===== config.mk =====
export PLATFORM = asap7
export DESIGN_NAME = mmio_path_monitor
export DESIGN_NICKNAME = d
export VERILOG_FILES = /design/src/rtl/mmio_map_pkg.sv /design/src/rtl/path_expect_ram.sv /design/src/rtl/mmio_path_monitor.sv
export SDC_FILE = /design/constraint.sdc
export NUM_CORES = 1
export LEC_CHECK = 0
export BUFFER_PORTS_ARGS = -buffer_cell BUFx2_ASAP7_75t_R
export CELL_PAD_IN_SITES_DETAIL_PLACEMENT = 1
export CELL_PAD_IN_SITES_GLOBAL_PLACEMENT = 1
export CORE_ASPECT_RATIO = 2
export CORE_MARGIN = 3
export CORE_UTILIZATION = 30
export CORNER = BC
export DETAILED_ROUTE_END_ITERATION = 8
export PLACE_DENSITY_LB_ADDON = 0.3
export SLEW_MARGIN = 20
export SYNTH_ARGS = -nofsm -noshare
export SYNTH_HDL_FRONTEND = slang
export SYNTH_HIERARCHICAL = 1
export SYNTH_MINIMUM_KEEP_SIZE = 0
export SYNTH_SLANG_ARGS = --single-unit

===== constraint.sdc =====
# times in ps, capacitances in fF
create_clock -name clk -period 500 [get_ports clk]
set_clock_uncertainty 10 [all_clocks]
set_input_delay 100 -clock clk [delete_from_list [all_inputs] [get_ports clk]]
set_output_delay 100 -clock clk [all_outputs]
set_load 2 [all_outputs]

===== src/rtl/mmio_map_pkg.sv =====
// Mailbox address map and monitor state encoding shared by the path monitor
// and anything else that needs to decode the path mailbox.
package mmio_map_pkg;

   localparam logic [31:0] BASE_ADDR_DEFAULT = 32'h0200_0000;

   localparam logic [7:0] OFS_START = 8'h00;
   localparam logic [7:0] OFS_END   = 8'h04;
   localparam logic [7:0] OFS_NODE  = 8'h08;
   localparam logic [7:0] OFS_DONE  = 8'h0C;
   localparam logic [7:0] OFS_PREV  = 8'h10;

   typedef enum logic [1:0] {
      ST_LOAD = 2'd0,
      ST_RUN  = 2'd1,
      ST_DONE = 2'd2
   } state_e;

endpackage


===== src/rtl/path_expect_ram.sv =====
// Expected node-point table: one synchronous write port, one combinational
// read port. Contents are deliberately not reset.
module path_expect_ram #(
   parameter int DATA_W = 32,
   parameter int DEPTH  = 16
) (
   input  logic                     clk,
   input  logic                     we,
   input  logic [$clog2(DEPTH)-1:0] waddr,
   input  logic [DATA_W-1:0]        wdata,
   input  logic [$clog2(DEPTH)-1:0] raddr,
   output logic [DATA_W-1:0]        rdata
);

   logic [DATA_W-1:0] mem_q [DEPTH];

   // table write port
   always_ff @(posedge clk) begin
      if (we) begin
         mem_q[waddr] <= wdata;
      end
   end

   assign rdata = mem_q[raddr];

endmodule


===== src/rtl/mmio_path_monitor.sv =====
// Snoops CPU stores to the path mailbox, checks NODE writes against a
// preloaded expected sequence and reports pass/fail on the CPU's DONE write.
module mmio_path_monitor
   import mmio_map_pkg::*;
#(
   parameter int                DATA_W    = 32,
   parameter int                ADDR_W    = 32,
   parameter int                DEPTH     = 16,
   parameter logic [ADDR_W-1:0] BASE_ADDR = ADDR_W'(BASE_ADDR_DEFAULT),
   parameter int                ERR_W     = 8
) (
   input  logic                       clk,
   input  logic                       reset,
   input  logic                       exp_we,
   input  logic [DATA_W-1:0]          exp_data,
   input  logic                       arm,
   input  logic                       MemWrite,
   input  logic [ADDR_W-1:0]          DataAdr,
   input  logic [DATA_W-1:0]          WriteData,
   output logic [DATA_W-1:0]          rotations,
   output logic [$clog2(DEPTH):0]     node_count,
   output logic [ERR_W-1:0]           error_count,
   output logic                       busy,
   output logic                       done,
   output logic                       pass,
   output logic                       overflow
);

   localparam int AW = $clog2(DEPTH);
   localparam int CW = AW + 1;
   localparam logic [CW-1:0]     DEPTH_C   = CW'(DEPTH);
   localparam logic [ERR_W-1:0]  ERR_MAX   = {ERR_W{1'b1}};
   localparam logic [ERR_W-1:0]  ERR_ZERO  = {ERR_W{1'b0}};
   localparam logic [ADDR_W-1:0] ADR_START = BASE_ADDR + ADDR_W'(OFS_START);
   localparam logic [ADDR_W-1:0] ADR_NODE  = BASE_ADDR + ADDR_W'(OFS_NODE);
   localparam logic [ADDR_W-1:0] ADR_DONE  = BASE_ADDR + ADDR_W'(OFS_DONE);

   state_e            state_q, state_d;
   logic [CW-1:0]     exp_count_q, exp_count_d;
   logic [CW-1:0]     node_count_q, node_count_d;
   logic [ERR_W-1:0]  error_count_q, error_count_d;
   logic [DATA_W-1:0] rotations_q, rotations_d;
   logic              overflow_q, overflow_d;
   logic              pass_q, pass_d;
   logic              busy_q, done_q;

   logic              ram_we;
   logic [DATA_W-1:0] ram_rdata;
   logic              hit_start, hit_node, hit_done, mismatch;

   path_expect_ram #(
      .DATA_W (DATA_W),
      .DEPTH  (DEPTH)
   ) u_expect_ram (
      .clk   (clk),
      .we    (ram_we),
      .waddr (exp_count_q[AW-1:0]),
      .wdata (exp_data),
      .raddr (node_count_q[AW-1:0]),
      .rdata (ram_rdata)
   );

   // END and PREV stores decode as mailbox traffic but change nothing here.
   assign hit_start = MemWrite && (DataAdr == ADR_START);
   assign hit_node  = MemWrite && (DataAdr == ADR_NODE);
   assign hit_done  = MemWrite && (DataAdr == ADR_DONE) && (WriteData == DATA_W'(1));

   // next-state: table load, NODE compare, saturating counters, pass capture
   always_comb begin
      state_d       = state_q;
      exp_count_d   = exp_count_q;
      node_count_d  = node_count_q;
      error_count_d = error_count_q;
      rotations_d   = rotations_q;
      overflow_d    = overflow_q;
      pass_d        = pass_q;
      ram_we        = 1'b0;
      mismatch      = 1'b0;
      case (state_q)
         ST_LOAD: begin
            if (exp_we) begin
               if (exp_count_q == DEPTH_C) begin
                  overflow_d = 1'b1;
               end else begin
                  ram_we      = 1'b1;
                  exp_count_d = exp_count_q + CW'(1);
               end
            end else begin
               ram_we = 1'b0;
            end
            if (arm) begin
               state_d = ST_RUN;
            end else begin
               state_d = ST_LOAD;
            end
         end
         ST_RUN: begin
            if (hit_start) begin
               rotations_d = WriteData;
            end else begin
               rotations_d = rotations_q;
            end
            if (hit_node) begin
               if (node_count_q < exp_count_q) begin
                  mismatch = (WriteData != ram_rdata);
               end else begin
                  mismatch   = 1'b1;
                  overflow_d = 1'b1;
               end
               node_count_d  = (node_count_q == DEPTH_C) ? node_count_q : node_count_q + CW'(1);
               error_count_d = (mismatch && (error_count_q != ERR_MAX)) ?
                               error_count_q + ERR_W'(1) : error_count_q;
            end else begin
               mismatch = 1'b0;
            end
            // pass uses post-compare values so a same-edge NODE result is never lost
            if (hit_done) begin
               state_d = ST_DONE;
               pass_d  = (error_count_d == ERR_ZERO) && (node_count_d != {CW{1'b0}}) &&
                         (node_count_d == exp_count_q) && !overflow_d;
            end else begin
               state_d = ST_RUN;
            end
         end
         ST_DONE: begin
            state_d = ST_DONE;
         end
         default: begin
            state_d = ST_LOAD;
         end
      endcase
   end

   // state and registered status outputs
   always_ff @(posedge clk) begin
      if (reset) begin
         state_q       <= ST_LOAD;
         exp_count_q   <= {CW{1'b0}};
         node_count_q  <= {CW{1'b0}};
         error_count_q <= ERR_ZERO;
         rotations_q   <= {DATA_W{1'b0}};
         overflow_q    <= 1'b0;
         pass_q        <= 1'b0;
         busy_q        <= 1'b0;
         done_q        <= 1'b0;
      end else begin
         state_q       <= state_d;
         exp_count_q   <= exp_count_d;
         node_count_q  <= node_count_d;
         error_count_q <= error_count_d;
         rotations_q   <= rotations_d;
         overflow_q    <= overflow_d;
         pass_q        <= pass_d;
         busy_q        <= (state_d == ST_RUN);
         done_q        <= (state_d == ST_DONE);
      end
   end

   assign rotations   = rotations_q;
   assign node_count  = node_count_q;
   assign error_count = error_count_q;
   assign overflow    = overflow_q;
   assign pass        = pass_q;
   assign busy        = busy_q;
   assign done        = done_q;

endmodule

===== asap7_excerpts/config.mk =====
# Excerpt of asap7/config.mk
# A value set with ?= is a default, which the design's own settings replace.
export DONT_USE_CELLS          = *x1p*_ASAP7* *xp*_ASAP7*
export DONT_USE_CELLS          += SDF* ICG*
export IO_PLACER_H             ?= M4
export IO_PLACER_V             ?= M5
export PLACE_DENSITY ?= 0.60
export MIN_ROUTING_LAYER       ?= M2
export MIN_CLK_ROUTING_LAYER   ?= M4
export MAX_ROUTING_LAYER       ?= M7

===== asap7_excerpts/tech.lef =====
# Excerpt of asap7/lef/asap7_tech_1x_201209.lef
LAYER M1
  TYPE ROUTING ;
  DIRECTION VERTICAL ;
  PITCH 0.036 ;
  WIDTH 0.018 ;
END M1
LAYER M2
  TYPE ROUTING ;
  DIRECTION HORIZONTAL ;
  WIDTH 0.018 ;
  PITCH 0.045 0.036 ;
END M2
LAYER M3
  TYPE ROUTING ;
  DIRECTION VERTICAL ;
  PITCH 0.036 ;
  WIDTH 0.018 ;
END M3
LAYER M4
  TYPE ROUTING ;
  DIRECTION HORIZONTAL ;
  PITCH 0.048 ;
  WIDTH 0.024 ;
END M4
LAYER M5
  TYPE ROUTING ;
  DIRECTION VERTICAL ;
  PITCH 0.048 ;
  WIDTH 0.024 ;
END M5
LAYER M6
  TYPE ROUTING ;
  DIRECTION HORIZONTAL ;
  PITCH 0.064 ;
  WIDTH 0.032 ;
END M6
LAYER M7
  TYPE ROUTING ;
  DIRECTION VERTICAL ;
  PITCH 0.064 ;
  WIDTH 0.032 ;
  TYPE ROUTING ;
  DIRECTION VERTICAL ;
END M7
# Excerpt of asap7/lef/asap7sc7p5t_28_R_1x_220121a.lef
SITE asap7sc7p5t
  CLASS CORE ;
  SIZE 0.054 BY 0.270 ;
END asap7sc7p5t

===== asap7_excerpts/setRC.tcl =====
# Excerpt of asap7/setRC.tcl
# Resistance in kohm and capacitance in fF, per um of wire. Final timing uses extracted values instead.
set_layer_rc -layer M2 -resistance 4.62311E-02 -capacitance 1.84542E-01
set_layer_rc -layer M3 -resistance 3.63251E-02 -capacitance 1.53955E-01
set_layer_rc -layer M4 -resistance 2.03083E-02 -capacitance 1.89434E-01
set_layer_rc -layer M5 -resistance 1.93005E-02 -capacitance 1.71593E-01
set_layer_rc -layer M6 -resistance 1.18619E-02 -capacitance 1.76146E-01
set_layer_rc -layer M7 -resistance 1.25311E-02 -capacitance 1.47030E-01
set_wire_rc -signal -resistance 3.23151E-02 -capacitance 1.73323E-01
set_wire_rc -clock -resistance 5.13971E-02 -capacitance 1.44549E-01

===== asap7_excerpts/cells.lib =====
/* Parts of the Liberty data used for synthesis and timing (excerpt, values as in the source).
   Cells: for some kinds of gate, the type with the most total area after synthesis of the first
   run. It also covers part of the worst setup path after layout of the first run. Delay tables are
   given for some arcs of that path, cut to the rows and columns near its slews and loads. Of an
   arc's conditions, only those that set its delay on the path are kept. All files have the units
   and conditions of the first. Other cells, attributes and tables are omitted. */
/* asap7/lib/NLDM/asap7sc7p5t_AO_RVT_FF_nldm_211120.lib.gz */
library (asap7sc7p5t_AO_RVT_FF_nldm_211120) {
  delay_model : table_lookup;
  capacitive_load_unit (1,ff);
  leakage_power_unit : "1pW";
  time_unit : "1ps";
  voltage_unit : "1V";
  nom_temperature : 0;
  nom_voltage : 0.77;
  operating_conditions (PVT_0P77V_0C) {
    process : 1;
    temperature : 0;
    voltage : 0.77;
  }
  lu_table_template (delay_template_7x7_x1) {
    variable_1 : input_net_transition;
    variable_2 : total_output_net_capacitance;
  }
  cell (AO21x1_ASAP7_75t_R) {
    area : 0.08748;
    leakage_power () {
      value : 82.0151;
    }
    pin (Y) {
      direction : output;
      function : "(A1 * A2) + (B)";
    }
    pin (A1) {
      direction : input;
      capacitance : 0.620008;
      rise_capacitance : 0.620008;
      fall_capacitance : 0.611597;
    }
    pin (A2) {
      direction : input;
      capacitance : 0.634173;
      rise_capacitance : 0.634173;
      fall_capacitance : 0.634001;
    }
    pin (B) {
      direction : input;
      capacitance : 0.634463;
      rise_capacitance : 0.626818;
      fall_capacitance : 0.634463;
    }
  }
  cell (AO21x2_ASAP7_75t_R) {
    area : 0.10206;
    pin (Y) {
      direction : output;
      function : "(A1 * A2) + (B)";
      timing () {
        related_pin : "A2";
        timing_sense : positive_unate;
        timing_type : combinational;
        cell_rise (delay_template_7x7_x1) {
          index_1 ("10, 20");
          index_2 ("1.44, 2.88, 5.76");
          values ( \
            "16.5757, 19.0694, 23.4483", \
            "19.1779, 21.6981, 26.057" \
          );
        }
      }
    }
    pin (A1) {
      direction : input;
      capacitance : 0.619635;
      rise_capacitance : 0.619635;
      fall_capacitance : 0.612907;
    }
    pin (A2) {
      direction : input;
      capacitance : 0.635558;
      rise_capacitance : 0.635482;
      fall_capacitance : 0.635558;
    }
    pin (B) {
      direction : input;
      capacitance : 0.635811;
      rise_capacitance : 0.628616;
      fall_capacitance : 0.635811;
    }
  }
}
/* asap7/lib/NLDM/asap7sc7p5t_INVBUF_RVT_FF_nldm_220122.lib.gz */
library (asap7sc7p5t_INVBUF_RVT_FF_nldm_211120) {
  lu_table_template (delay_template_7x7_x1) {
    variable_1 : input_net_transition;
    variable_2 : total_output_net_capacitance;
  }
  cell (BUFx24_ASAP7_75t_R) {
    area : 0.4374;
    pin (Y) {
      direction : output;
      function : "A";
      timing () {
        related_pin : "A";
        timing_sense : positive_unate;
        timing_type : combinational;
        cell_fall (delay_template_7x7_x1) {
          index_1 ("40, 80");
          index_2 ("46.08, 92.16");
          values ( \
            "35.6936, 42.9291", \
            "44.5017, 51.9413" \
          );
        }
      }
    }
    pin (A) {
      direction : input;
      capacitance : 2.60735;
      rise_capacitance : 2.60735;
      fall_capacitance : 2.60404;
    }
  }
  cell (INVx3_ASAP7_75t_R) {
    area : 0.0729;
    pin (Y) {
      direction : output;
      function : "!A";
      timing () {
        related_pin : "A";
        timing_sense : negative_unate;
        timing_type : combinational;
        cell_fall (delay_template_7x7_x1) {
          index_1 ("40, 80, 160");
          index_2 ("11.52, 23.04");
          values ( \
            "21.7159, 32.1808", \
            "28.1473, 41.9186", \
            "36.1412, 54.7289" \
          );
        }
      }
    }
    pin (A) {
      direction : input;
      capacitance : 1.95945;
      rise_capacitance : 1.95867;
      fall_capacitance : 1.95945;
    }
  }
}
/* asap7/lib/NLDM/asap7sc7p5t_OA_RVT_FF_nldm_211120.lib.gz */
library (asap7sc7p5t_OA_RVT_FF_nldm_211120) {
  lu_table_template (delay_template_7x7_x1) {
    variable_1 : input_net_transition;
    variable_2 : total_output_net_capacitance;
  }
  cell (OA33x2_ASAP7_75t_R) {
    area : 0.1458;
    pin (Y) {
      direction : output;
      function : "(A1 * B1) + (A1 * B2) + (A1 * B3) + (A2 * B1) + (A2 * B2) + (A2 * B3) + (A3 * B1) + (A3 * B2) + (A3 * B3)";
      timing () {
        related_pin : "A2";
        timing_sense : positive_unate;
        timing_type : combinational;
        when : "(!A1 * !A3 * B1 * B2 * B3)";
        cell_fall (delay_template_7x7_x1) {
          index_1 ("10, 20");
          index_2 ("1.44, 2.88");
          values ( \
            "30.1367, 33.178", \
            "32.372, 35.4243" \
          );
        }
      }
    }
    pin (A1) {
      direction : input;
      capacitance : 0.578531;
      rise_capacitance : 0.577624;
      fall_capacitance : 0.578531;
    }
    pin (A2) {
      direction : input;
      capacitance : 0.549407;
      rise_capacitance : 0.548142;
      fall_capacitance : 0.549407;
    }
    pin (A3) {
      direction : input;
      capacitance : 0.613542;
      rise_capacitance : 0.613542;
      fall_capacitance : 0.606359;
    }
    pin (B1) {
      direction : input;
      capacitance : 0.612837;
      rise_capacitance : 0.605274;
      fall_capacitance : 0.612837;
    }
    pin (B2) {
      direction : input;
      capacitance : 0.593412;
      rise_capacitance : 0.585787;
      fall_capacitance : 0.593412;
    }
    pin (B3) {
      direction : input;
      capacitance : 0.648884;
      rise_capacitance : 0.648884;
      fall_capacitance : 0.648572;
    }
  }
}
/* asap7/lib/NLDM/asap7sc7p5t_SIMPLE_RVT_FF_nldm_211120.lib.gz */
library (asap7sc7p5t_SIMPLE_RVT_FF_nldm_250407) {
  lu_table_template (delay_template_7x7) {
    variable_1 : input_net_transition;
    variable_2 : total_output_net_capacitance;
  }
  cell (AND4x1_ASAP7_75t_R) {
    area : 0.10206;
    pin (Y) {
      direction : output;
      function : "(A * B * C * D)";
      timing () {
        related_pin : "B";
        timing_sense : positive_unate;
        timing_type : combinational;
        cell_rise (delay_template_7x7) {
          index_1 ("5, 10");
          index_2 ("0.72, 1.44");
          values ( \
            "20.3351, 23.2283", \
            "21.2481, 24.134" \
          );
        }
      }
    }
    pin (A) {
      direction : input;
      capacitance : 0.65759;
      rise_capacitance : 0.656388;
      fall_capacitance : 0.65759;
    }
    pin (B) {
      direction : input;
      capacitance : 0.613859;
      rise_capacitance : 0.613859;
      fall_capacitance : 0.603316;
    }
    pin (C) {
      direction : input;
      capacitance : 0.612111;
      rise_capacitance : 0.612111;
      fall_capacitance : 0.600632;
    }
    pin (D) {
      direction : input;
      capacitance : 0.630056;
      rise_capacitance : 0.630056;
      fall_capacitance : 0.617848;
    }
  }
  cell (NOR2x1_ASAP7_75t_R) {
    area : 0.08748;
    cell_leakage_power : 45.8729;
    leakage_power () {
      value : 45.8729;
    }
    pin (Y) {
      direction : output;
      function : "(!A * !B)";
    }
    pin (A) {
      direction : input;
      capacitance : 1.08944;
      rise_capacitance : 1.05275;
      fall_capacitance : 1.08944;
    }
    pin (B) {
      direction : input;
      capacitance : 1.10419;
      rise_capacitance : 1.10419;
      fall_capacitance : 1.10223;
    }
  }
}
/* asap7/lib/NLDM/asap7sc7p5t_SEQ_RVT_FF_nldm_220123.lib */
library (asap7sc7p5t_SEQ_RVT_FF_nldm_220123) {
  lu_table_template (delay_template_7x7) {
    variable_1 : input_net_transition;
    variable_2 : total_output_net_capacitance;
  }
  cell (DFFHQNx1_ASAP7_75t_R) {
    area : 0.2916;
    leakage_power () {
      value : 150.698;
    }
    pin (QN) {
      direction : output;
      function : "IQN";
      timing () {
        related_pin : "CLK";
        timing_sense : non_unate;
        timing_type : rising_edge;
        cell_rise (delay_template_7x7) {
          index_1 ("5, 10, 20");
          index_2 ("5.76, 11.52, 23.04");
          values ( \
            "51.6495, 67.6078, 98.0141", \
            "53.2093, 69.1807, 99.5755", \
            "55.7888, 71.7458, 102.15" \
          );
        }
      }
    }
    pin (CLK) {
      direction : input;
      capacitance : 0.52201;
      rise_capacitance : 0.517449;
      fall_capacitance : 0.52201;
    }
    pin (D) {
      direction : input;
      capacitance : 0.62135;
      rise_capacitance : 0.62135;
      fall_capacitance : 0.619256;
    }
    ff (IQN,IQNN) {
      clocked_on : "CLK";
      next_state : "!D";
    }
  }
}

### Word-level counts from Yosys, hierarchy flattened

Memories as Yosys holds them, arrays and structs flattened. A register that Yosys moved wholly into a read port is not among the register bits.
Index checks and enable logic that the tools add are counted.

* bits in writable memories: 512
* bits of input ports: 101
* register bits: 56
* output and inout bits: 49
* memories: 1

* mux-type cells: 25
* bitwise gates (word level): 1
* reduce and logical (&&, ||, !) cells: 17
* add/subtract/negate cells: 3
* order comparisons: 1
* equal/unequal tests: 15

Memories
* u_expect_ram.mem_q: words 16, bits a word 32, rd ports 1, clocked after memory_dff 1, write ports 1, line path_expect_ram.sv:15 `logic [DATA_W-1:0] mem_q [DEPTH];`

Operators with widths (count)
* $eq 32x26->1 const B: 3
* $eq 32x1->1 const B: 1
* $ne 32x32->1: 1
* $mux 8: 3
* $mux 5: 3
* $mux 1: 14
* $add 5x1->5 const B: 2
* $eq 5x5->1 const B: 2
* $add 8x1->8 const B: 1
* $logic_and 1x1->1: 8
* $logic_not 8->1: 1
* $mux 4: 2
* $ne 8x8->1 const B: 1
* $pmux 2 s3: 1
* $reduce_and 3->1: 2
* $eq 5x5->1: 1
* $lt 5x5->1: 1
* $reduce_bool 5->1: 1
* $eq 2x1->1 const B: 2
* $eq 2x2->1 const B: 2
* $ne 2x2->1 const B: 2
* $reduce_and 2->1: 2
* $logic_not 2->1: 1
* $mux 2: 1
* 4 further kinds: 4

### Longest topological paths before layout

Gate-level depths: netlist of the first run.

* word-level depth: 12
* gate-level depth with buffers: 17

### Hierarchy

Netlist of the first run, hierarchy kept.

Modules (own cells, without submodules)
* path_expect_ram: cells an instance 2673, instances 1, area an instance 340.764 µm², seq. area each 149.299 µm²
* mmio_path_monitor: cells an instance 393, instances 1, area an instance 48.624 µm², seq. area each 15.746 µm²

### Worst setup path after synthesis of the first run

OpenSTA, ideal clock, no wires.

* path type: register -> register
* start point: register node_count_q[0] (netlist: node_count[0])
* end point: register pass_q (netlist: pass)
* slack: 78.8 ps
* data required time: 475.0 ps
* path buffers: 2
* arrival: 396.1 ps
* cell stages (with the launch flop): 17
* cell sequence: DFFHQNx1 > INVx1 > INVx1 > BUFx2 > BUFx2 > OA211x2 > OA33x2 > AND2x2 > XNOR2x2 > AND4x1 > AND4x1 > AND2x2 > AO211x2 > XNOR2x2 > AND5x1 > AND5x1 > AO21x2

* cells in the longest elaborated chain, start to end: 12

Ends and longest elaborated chain
* start: declaration: line mmio_path_monitor.sv:40 `logic [CW-1:0] node_count_q, node_count_d;`
* start signal: assignment: line mmio_path_monitor.sv:139 `node_count_q <= {CW{1'b0}};`
* start signal: assignment: line mmio_path_monitor.sv:149 `node_count_q <= node_count_d;`
* $lt 5x5->1: line mmio_path_monitor.sv:104 `if (node_count_q < exp_count_q) begin`
* $mux 1: line mmio_path_monitor.sv:104
* $mux 1: line mmio_path_monitor.sv:103 `if (hit_node) begin`
* $mux 1: line mmio_path_monitor.sv:79 `case (state_q)`
* $logic_and 1x1->1: line mmio_path_monitor.sv:111 `error_count_d = (mismatch && (error_count_q != ERR_MAX)) ?`
* $mux 8: line mmio_path_monitor.sv:111
* $mux 8: line mmio_path_monitor.sv:103
* $mux 8: line mmio_path_monitor.sv:79
* $logic_not 8->1: line mmio_path_monitor.sv:119 `pass_d = (error_count_d == ERR_ZERO) && (node_count_d != {CW{1'b0}}) &&`
* $logic_and 1x1->1 (2 in series): line mmio_path_monitor.sv:119
* $logic_and 1x1->1 *: line mmio_path_monitor.sv:120 `(node_count_d == exp_count_q) && !overflow_d;`
* end signal: assignment: line mmio_path_monitor.sv:153 `pass_q <= pass_d;`
* end: declaration: line mmio_path_monitor.sv:44 `logic pass_q, pass_d;`

Every way passes the cells marked *; elsewhere a longest branch is shown, timed or not. The select of a mux whose other input is x is not followed.
A chain may end at the register's enable or synchronous reset.

### Final worst setup path of the first run

* start point: register node_count_q[1] (netlist: node_count[1])
* end point: register pass_q (netlist: pass)

Same word-level chain as after synthesis.

### The excerpt's cells in the synthesized netlist of the first run

Instances and area
* DFFHQNx1: count 566, area 165.046 µm²
* NOR2x1: count 458, area 40.066 µm²
* AO21x1: count 453, area 39.628 µm²
* OA33x2: count 64, area 9.331 µm²
* AND4x1: count 13, area 1.327 µm²
* AO21x2: count 1, area 0.102 µm²
* types not in the excerpt (28): count 1511, area 133.888 µm²
* all cells: count 3066, area 389.388 µm²

### Cell delays on the worst setup path of the routed design of the first run

With extracted wires. A load is pins plus wire; the timer also models wire resistance, so a delay can differ from the table's value at that load.

* path type: register -> register
* clock arrival at the launching flip-flop: 69.1 ps

Arcs
* DFFHQNx1: timing arc CLK to QN, edge in and out rise to rise, wire delay to the input 0.0 ps, slew at the input 15.4 ps, output load 6.01 fF, cell delay 55.1 ps, output arrival 124.3 ps
* INVx3: timing arc A to Y, edge in and out rise to fall, wire delay to the input 0.4 ps, slew at the input 44.3 ps, output load 17.93 fF, cell delay 25.1 ps, output arrival 149.7 ps
* BUFx24: timing arc A to Y, edge in and out fall to fall, wire delay to the input 1.7 ps, slew at the input 44.7 ps, output load 76.92 fF, cell delay 30.8 ps, output arrival 182.2 ps
* OA211x2: timing arc A2 to Y, edge in and out fall to fall, wire delay to the input 49.6 ps, slew at the input 157.0 ps, output load 0.98 fF, cell delay 51.3 ps, output arrival 283.2 ps
* OA33x2: timing arc A2 to Y, edge in and out fall to fall, wire delay to the input 0.2 ps, slew at the input 13.2 ps, output load 1.28 fF, cell delay 30.4 ps, output arrival 313.8 ps
* AND2x2: timing arc B to Y, edge in and out fall to fall, wire delay to the input 0.3 ps, slew at the input 12.2 ps, output load 4.11 fF, cell delay 19.5 ps, output arrival 333.5 ps
* XNOR2x2: timing arc B to Y, edge in and out fall to rise, wire delay to the input 1.7 ps, slew at the input 15.7 ps, output load 0.67 fF, cell delay 22.0 ps, output arrival 357.3 ps
* AND4x1: timing arc B to Y, edge in and out rise to rise, wire delay to the input 0.0 ps, slew at the input 6.7 ps, output load 0.66 fF, cell delay 20.4 ps, output arrival 377.7 ps
* AND4x1: timing arc C to Y, edge in and out rise to rise, wire delay to the input 0.0 ps, slew at the input 9.8 ps, output load 2.21 fF, cell delay 27.3 ps, output arrival 405.0 ps
* AND2x2: timing arc B to Y, edge in and out rise to rise, wire delay to the input 0.3 ps, slew at the input 19.6 ps, output load 1.03 fF, cell delay 17.8 ps, output arrival 423.2 ps
* AO211x2: timing arc A2 to Y, edge in and out rise to rise, wire delay to the input 0.1 ps, slew at the input 7.4 ps, output load 1.11 fF, cell delay 20.1 ps, output arrival 443.3 ps
* XNOR2x2: timing arc B to Y, edge in and out rise to rise, wire delay to the input 0.1 ps, slew at the input 8.4 ps, output load 2.18 fF, cell delay 22.4 ps, output arrival 465.8 ps
* AND5x1: timing arc A to Y, edge in and out rise to rise, wire delay to the input 0.2 ps, slew at the input 11.5 ps, output load 0.69 fF, cell delay 26.2 ps, output arrival 492.1 ps
* AND5x1: timing arc E to Y, edge in and out rise to rise, wire delay to the input 0.1 ps, slew at the input 12.0 ps, output load 0.76 fF, cell delay 30.3 ps, output arrival 522.5 ps
* AO21x2: timing arc A2 to Y, edge in and out rise to rise, wire delay to the input 0.1 ps, slew at the input 12.3 ps, output load 0.69 fF, cell delay 15.9 ps, output arrival 538.4 ps

* arrival: 538.5 ps
* data required time: 551.5 ps
* slack: 13.0 ps

==> results of run 1 <==
## logic make-up (layout without fill, tap and decap cells)
logic type	Yosys count	after routing	share of synthesized area [%]
AOI/OAI and AO/OA	890	890	23.6
xor gates and xnor gates	49	49	2.02
buffers and inverters	588	610	9.85
DFF	566	566	42.4
and+or+nand+nor	973	973	22.2
## cell type report
class / count / area, um2
Tap cell: 468 / 13.6
Timing Repair Buffer: 237 / 20.7
Inverter: 327 / 14.4
Sequential cell: 566 / 165
Fill cell: 7105 / 869
Clock inverter: 7 / 0.554
Multi-Input combinational cell: 1912 / 188
Clock buffer: 39 / 13.0
## flip-flops by register name, indices dropped and copies added (netlist names)
name                flops
u_expect_ram/mem_q    512
rotations              32
error_count             8
exp_count_q             5
node_count              5
busy                    1
overflow                1
pass                    1
state_q                 1
## layer usage
metal	track usage (%)	wire length [um]	up-vias
M2	14.5	4180	14900
M7	0	0	-
M6	0	0	0
M1	-	-	10200
M4	1.08	533	82
M5	1.03	174	0
M3	15.4	5520	834
## how the worst max path moves through the flow
stage,endpoint,cells past startpoint,slack (ps),startpoint
3_3_place_gp,pass,15,41,node_count[0]
2_1_floorplan,pass,16,79,node_count[0]
5_1_grt,pass,14,9,node_count[1]
6_report,pass,14,13,node_count[1]
4_1_cts,pass,16,44,node_count[1]
3_5_place_dp,pass,16,43,node_count[1]
## power breakdown
group / leakage, nW / total, mW / switching, mW / internal, mW
combinational: 181 / 0.689 / 0.275 / 0.414
clock: 13.6 / 1.38 / 0.608 / 0.775
sequential: 75.9 / 2.12 / 0.130 / 1.99
## worst max-delay path: cells and delay by family, from the launching register on
family / cells / cell delay, ps
AO/OA/AOI/OAI: 4 / 118
flip-flops: 1 / 55
buffers and inverters: 2 / 56
XOR/XNOR: 2 / 44
AND/OR/NAND/NOR: 6 / 141
## layout by cell type, fill, tap and decap left out, types with 22 or more instances in the layout
cell      netlist  routed
INVx1         327     324
BUFx2         157     151
BUFx3          38      57
NAND2x1       367     367
NOR2x1        458     458
BUFx24          0      25
OA21x2         67      67
XNOR2x2        47      47
AND2x2         49      49
BUFx6f         44      30
DFFHQNx1      566     566
OR3x1          22      22
OA211x2       294     294
AO21x1        453     453
OA33x2         64      64
==> flow_summary.toml, run 1 <==
[cells_and_area]
area_growth_pct = 6.52
diodes = 0
finish.net_count = 3171
fin_util_pct = 32.3
fin_area_um2 = 415
drive_gt1_share_pct = 27.2
fin_cells = 3556

[global_routing]
grt_max_degree = 80
grt.overflow.total = 0
grt_pass1_wl_um = 14900
grt_pass1_vias = 23900
grt.total_usage_pct = 6.72

[power]
max-vdd-ir-drop_mv = 4.55
power_per_cell_area_nw_per_um2 = 10100
p_total_mw = 4.19
p_leak_nw = 270

[place]
place.gp.congestion = 0.563
port_buffers = 149
dp_hpwl_um = 7070
dpl-instance-area_um2 = 401
place_ws_ps = 42.5
dp.cells = 3510

[critical_path]
r2r_start = "node_count[1]"
cp-end-kind = "flop"
r2r_slack_ps = 13
crit_chain = "INVx3, BUFx24, OA211x2, OA33x2, AND2x2, XNOR2x2, AND4x1, AND4x1, AND2x2, AO211x2, XNOR2x2, AND5x1, AND5x1, AO21x2"
path_max_fanout = 79
slowest_delay_ps = 55
worstSetupStartpointType = "flop"
crit_slowest_cell = "DFFHQNx1"
required_ps = 551
r2r_end = "pass"
cp.arrival_ps = 538
rr_worst_depth = 14
critical_path_class = "flop to flop"

[logic_synthesis]
ys_async_sr_fraction_pct = 0
synthTopCellsByArea = "DFFHQNx1, NOR2x1, AO21x1, OA211x2, NAND2x1"
synth_cell_types = 34
yosys-top-cells-count = "DFFHQNx1, NOR2x1, AO21x1"
yosysMostFrequentCell = "DFFHQNx1"
ys_ff_latch = 566
syn_nets = 3167
syn_area_um2 = 389
synth_top_flop_cell = "DFFHQNx1"
synth-seq-area-share_pct = 42.4
synth_top_area_share_pct = 42.4
syn_inst = 3066
yosys_warnings = 33
yosysTopAreaCell = "DFFHQNx1"
syn_avg_cell_area_um2 = 0.127

[clock_network]
cts_tree = "built"
path_clk_slew_ps = 16
cts-root-buf = "BUFx16f"
post-cts-setup-buffers = 0
cts_hold_buf = 0
ctsResizeCount = 0
cts_max_level = 1
clock-sinks = 566
cts_buffers = 26
clock_latency_ps = 75
ctsLongestPathBuffers = 3

[min_path]
worstHoldEndpoint = "error_count[7]"
hold_class = "input pin to flop"
whs_path_depth = 2
hp-start = "reset"

[floorplanning]
rows = 187
die_area_um2 = 1790
io_pins = 150
die_w_um = 31.5
dieHeight_um = 57.0
core-area_um2 = 1280
initial_core_util_pct = 30.3

[timing]
fmax_mhz = 2050
layout_min_cycle_time_ps = 487
setup_ws_ps = 13.0
finalCritPeriodShare_pct = 97.4
setup_viol_count_final = 0
hold_ws_ps = 33.9
relSlewSlack_pct = 47.8
finalSetupTns_ps = 0
rsz0062_at_grt = "false"
tightest_slew_ps = 167
slew_viol_final = 0
hold_violations = 0

[drt]
first_iter_violations = 684
postRouteAntennaNets = 0
drc_errors = 0
drt-vias-per-instance = 7.32
via_count = 26000
wl_um = 10400
first_pass_iters = 6
wire_per_inst_um = 2.93

[job]
maxCapViolCount = 0

[outcome]
status = "finished clean"
Note: power is estimated with default switching activity, not from simulation.
==> run 2, diff against run 1 <==
--- a/config.mk
+++ b/config.mk
@@ -5,6 +5,7 @@
 export SDC_FILE = /design/constraint.sdc
 export NUM_CORES = 1
 export LEC_CHECK = 0
+export ABC_AREA = 1
 export BUFFER_PORTS_ARGS = -buffer_cell BUFx2_ASAP7_75t_R
 export CELL_PAD_IN_SITES_DETAIL_PLACEMENT = 1
 export CELL_PAD_IN_SITES_GLOBAL_PLACEMENT = 1
==> run 2 against run 1 <==
Power grew 6.6%; non-clock buffer count decreased by 5; largest power group unchanged; core utilization is 0.34 points lower; register-to-register slack improved by 12 ps.
==> flow_summary.toml, run 2 <==
[outcome]
status = "finished clean"

[timing]
finalCritPeriodShare_pct = 95.0
relSlewSlack_pct = 27.9
fmax_mhz = 2100
tightest_slew_ps = 231
finalSetupTns_ps = 0
setup_viol_count_final = 0
rsz0062_at_grt = "false"
layout_min_cycle_time_ps = 475
hold_violations = 0
slew_viol_final = 0
hold_ws_ps = 35.4

[cells_and_area]
final_common_cell = "NAND2x1"
area_growth_pct = 5.57
diodes = 0
fin_cells = 3900
fin_util_pct = 32.0
max_flop_register = "u_expect_ram/mem_q"
layout_common_cells = "NAND2x1, DFFHQNx1, OA21x2"
finish.net_count = 3487
drive_gt1_share_pct = 24.7
largest_reg_flops = 512

[logic_synthesis]
synth_top_flop_cell = "DFFHQNx1"
syn_inst = 3379
ys_ff_latch = 566
syn_nets = 3480
synth_cell_types = 41
synthTopCellsByArea = "DFFHQNx1, NAND2x1, OA21x2, AOI21x1, NOR2x1"
syn_avg_cell_area_um2 = 0.129
syn_area_um2 = 435
synth-seq-area-share_pct = 37.9
ys_async_sr_fraction_pct = 0
yosys_warnings = 33
yosys-top-cells-count = "NAND2x1, DFFHQNx1, OA21x2"
yosysMostFrequentCell = "NAND2x1"
synth_top_area_share_pct = 37.9
yosysTopAreaCell = "DFFHQNx1"

[critical_path]
r2r_slack_ps = 25
critical_path_class = "flop to flop"
worst-path-buf-inv = 3
rr_worst_depth = 20
cp_top_family = "simple AND/OR/NAND/NOR gates"
cp_common_cell = "NAND2x1"
cp-end-kind = "flop"
crit_chain = "INVx3, BUFx6f, NAND2x1, AOI21x1, AOI21x1, NAND2x1, NAND2x1, XNOR2x1, NAND2x1, NOR2x1, NAND2x1, NOR2x1, INVx1, OAI21x1, NOR2x1, XOR2x2, NAND2x2, NOR3x1, NAND2x1, AOI21x1"
startpoint = "node_count[0]"
r2r_start = "node_count[0]"
r2r_end = "pass"
slowest_delay_ps = 57
required_ps = 547
crit_slowest_cell = "DFFHQNx1"
path_max_fanout = 54
cp.arrival_ps = 523
worstSetupStartpointType = "flop"

[clock_network]
post-cts-setup-buffers = 0
clock_latency_ps = 74
cts_tree = "built"
cts_hold_buf = 0
ctsLongestPathBuffers = 3
clock-sinks = 566
cts_max_level = 1
path_clk_slew_ps = 17
ctsResizeCount = 0
cts_buffers = 27
cts-root-buf = "BUFx16f"

[floorplanning]
core-area_um2 = 1440
die_w_um = 32.9
die_area_um2 = 1970
rows = 198
initial_core_util_pct = 30.3
dieHeight_um = 59.9
io_pins = 150

[drt]
via_count = 27800
first_iter_violations = 256
wire_per_inst_um = 2.91
first_pass_iters = 4
wl_um = 11300
drt-vias-per-instance = 7.13
drc_errors = 0
postRouteAntennaNets = 0

[global_routing]
grt_pass1_vias = 26500
grt.overflow.total = 0
grt.total_usage_pct = 6.73
grt_pass1_wl_um = 16500
grt_max_degree = 65

[job]
maxCapViolCount = 0

[min_path]
worstHoldEndpoint = "u_expect_ram/mem_q[7][22]"
hold_class = "flop to flop"
whs_path_depth = 2
hp-start = "u_expect_ram/mem_q[7][22]"

[power]
max-vdd-ir-drop_mv = 6.28
p_total_mw = 4.46
power_per_cell_area_nw_per_um2 = 9710
p_leak_nw = 303

[place]
port_buffers = 149
place.gp.congestion = 0.545
dp_hpwl_um = 7620
dp.cells = 3853
-- run 2: changes by cell type in the layout (fill, tap and decap cells not counted), moves of 47 or more --
cell | previous run | this run
AOI21x1 | 1 | 367
AO21x1 | 453 | 162
NAND2x1 | 367 | 750
OA211x2 | 294 | 36
OAI21x1 | 5 | 134
INVx1 | 324 | 207
OA21x2 | 67 | 442
OA33x2 | 64 | 0
NOR2x1 | 458 | 294
XNOR2x2 | 47 | 0
-- run 2: power breakdown --
part	total (mW)	internal (mW)	switching [mW]	leakage (nW)
Clock	1.46	0.832	0.628	14.6
Combinational	0.957	0.417	0.540	211
Sequential	2.05	1.94	0.104	77.9
-- run 2: cell type report --
cell class                      count  area [um2]
Clock buffer                       42        13.9
Clock inverter                      5       0.758
Fill cell                        7761         978
Inverter                          226        10.5
Multi-Input combinational cell   2333         234
Sequential cell                   566         165
Tap cell                          496        14.5
Timing Repair Buffer              232        20.5
-- run 2: through the flow --
step / area (um2) / worst slack (ps)
floorplan: 435 / 114
global placement: 445 / 54.7
detailed placement: 445 / 60.3
CTS: 460 / 57.5
global route: 460 / 3.22
finish: 460 / 24.8
-- run 2: worst reg2reg max path, stage delays in order (launching register included) --
cell and delay, ps:
DFFHQNx1 57, INVx3 25, BUFx6f 26, NAND2x1 99, AOI21x1 13, AOI21x1 12, NAND2x1 9, NAND2x1 15
XNOR2x1 18, NAND2x1 10, NOR2x1 16, NAND2x1 18, NOR2x1 16, INVx1 10, OAI21x1 28, NOR2x1 18
XOR2x2 31, NAND2x2 7, NOR3x1 9, NAND2x1 8, AOI21x1 9
-- run 2: cells by family after synthesis --
family | share of synthesized area [%]
xor+xnor | 1.43
buf+inv | 8.24
flops | 37.9
simple gates | 24.3
compound gates | 28.2
-- run 2: how the worst max path moves through the flow --
| stage | depth (start not counted) | endpoint |
|---|---|---|
| 4_1_cts | 20 | pass |
| 3_3_place_gp | 22 | pass |
| 3_5_place_dp | 20 | pass |
| 2_1_floorplan | 23 | pass |
| 6_report | 20 | pass |
| 5_1_grt | 20 | pass |
-- run 2: per-layer routing --
layer  track usage (%)  wire length [um]  vias up
M3                15.1              5940      657
M2                14.9              4640    16200
M4                1.07               535       96
M7                   0                 0        -
M6                   0                 0        0
M1                   -                 -    10900
M5                1.12               224        0
==> run 3, diff against run 2 <==
--- a/config.mk
+++ b/config.mk
@@ -15,6 +15,7 @@
 export CORNER = BC
 export DETAILED_ROUTE_END_ITERATION = 8
 export PLACE_DENSITY_LB_ADDON = 0.3
+export RECOVER_POWER = 100
 export SLEW_MARGIN = 20
 export SYNTH_ARGS = -nofsm -noshare
 export SYNTH_HDL_FRONTEND = slang
==> run 3 against run 2 <==
Die area unchanged; critical path depth fell by 2; global-route usage did not move; first-iteration DRC count down 9.0%; core utilization is 0.17 points lower; critical endpoint unchanged; largest power group unchanged.
==> flow_summary.toml, run 3 (synthesized netlist as in run 2, its figures left out) <==
[critical_path]
r2r_end = "pass"
critical_path_class = "flop to flop"
worstSetupStartpointType = "flop"
path_max_fanout = 41
r2r_start = "node_count[2]"
cp.arrival_ps = 531
cp-end-kind = "flop"
rr_worst_depth = 18
r2r_slack_ps = 16
required_ps = 547

[place]
place.gp.congestion = 0.545
port_buffers = 149
place_ws_ps = 60.3
dp_hpwl_um = 7620

[clock_network]
post-cts-setup-buffers = 0
cts_tree = "built"
cts_hold_buf = 0
cts_buffers = 27
clock-sinks = 566
cts-root-buf = "BUFx16f"
clock_latency_ps = 74
ctsLongestPathBuffers = 3
path_clk_slew_ps = 16
ctsResizeCount = 0
cts_max_level = 1

[global_routing]
grt.overflow.total = 0
grt.total_usage_pct = 6.73
grt_pass1_wl_um = 16500
grt_max_degree = 65
grt_pass1_vias = 26500

[cells_and_area]
largest_reg_flops = 512
area_growth_pct = 5.00
max_flop_register = "u_expect_ram/mem_q"
drive_gt1_share_pct = 24.3
finish.net_count = 3487
diodes = 0
final_common_cell = "NAND2x1"
layout_common_cells = "NAND2x1, DFFHQNx1, OA21x2"
fin_util_pct = 31.8

[floorplanning]
die_area_um2 = 1970
initial_core_util_pct = 30.3
core-area_um2 = 1440
die_w_um = 32.9
rows = 198
dieHeight_um = 59.9
io_pins = 150

[drt]
postRouteAntennaNets = 0
via_count = 27900
wl_m4_um = 538
wl_um = 11400
first_iter_violations = 233
m2_length_um = 4640
routed-wl-m3_um = 5970
drt-vias-per-instance = 7.15
drc_errors = 0
first_pass_iters = 4
wire_per_inst_um = 2.91

[power]
power_per_cell_area_nw_per_um2 = 9770
max-vdd-ir-drop_mv = 6.27
p_leak_nw = 297

[timing]
finalCritPeriodShare_pct = 96.8
slew_viol_final = 0
hold_violations = 0
finalSetupTns_ps = 0
setup_viol_count_final = 0
relSlewSlack_pct = 6.94
layout_min_cycle_time_ps = 484
rsz0062_at_grt = "false"
fmax_mhz = 2070
tightest_slew_ps = 298
setup_ws_ps = 15.8

[min_path]
hp-start = "u_expect_ram/mem_q[11][0]"
hold_class = "flop to flop"
whs_path_depth = 2
worstHoldEndpoint = "u_expect_ram/mem_q[11][0]"

[outcome]
status = "finished clean"

[job]
maxCapViolCount = 0
run 3: report_power, final:
part / internal (mW) / switching, mW
clock: 0.832 / 0.629
combinational: 0.420 / 0.540
sequential: 1.94 / 0.104
total: 3.19 / 1.27
run 3: worst max-delay path by stage:
| stage | startpoint | slack, ps | cells past startpoint | to |
|---|---|---|---|---|
| 6_report | node_count[2] | 16 | 18 | pass |
| 5_1_grt | node_count[0] | 3 | 20 | pass |
| 4_1_cts | node_count[0] | 57 | 20 | pass |
| 3_5_place_dp | node_count[0] | 60 | 20 | pass |
| 3_3_place_gp | node_count[0] | 55 | 22 | pass |
| 2_1_floorplan | node_count[0] | 114 | 23 | pass |
run 3: area by class of cell:
class                           instances  area [um2]
Clock buffer                           42        13.9
Clock inverter                          5       0.758
Fill cell                            7780         981
Inverter                              226        10.4
Multi-Input combinational cell       2333         234
Sequential cell                       566         165
Tap cell                              496        14.5
Timing Repair Buffer                  232        18.9
run 3: layer usage:
metal	global-route usage, %	share of wire [%]
M2	14.9	41
M3	15.1	53
M4	1.07	4.7
M5	1.12	1.9
M6	0	0
M7	0	0
run 3: critical path, cell delays in order, from the launching register on:
cell and delay (ps):
DFFHQNx1 47, INVx1 29, BUFx2 86, AOI21x1 26, OAI21x1 12, NAND2x1 9
NAND2x1 14, XOR2x1 17, NOR2x1 15, NAND2x1 18, NOR2x2 14, NAND3x1 17
OAI21x1 23, NOR2x1 16, XOR2x2 31, NAND2x2 7, NOR3x1 9, NAND2x1 8
AOI21x1 8
run 3: through the flow:
step | hold slack (ps) | instances | power, mW | cell area [um2]
floorplan | 33.3 | 3379 | 2.94 | 435
global placement | 34.3 | 3853 | 3.07 | 445
detailed placement | 34.3 | 3853 | 3.07 | 445
CTS | 25.9 | 3900 | 4.50 | 460
global route | 30.3 | 3900 | 4.58 | 457
finish | 35.4 | 3900 | 4.47 | 457
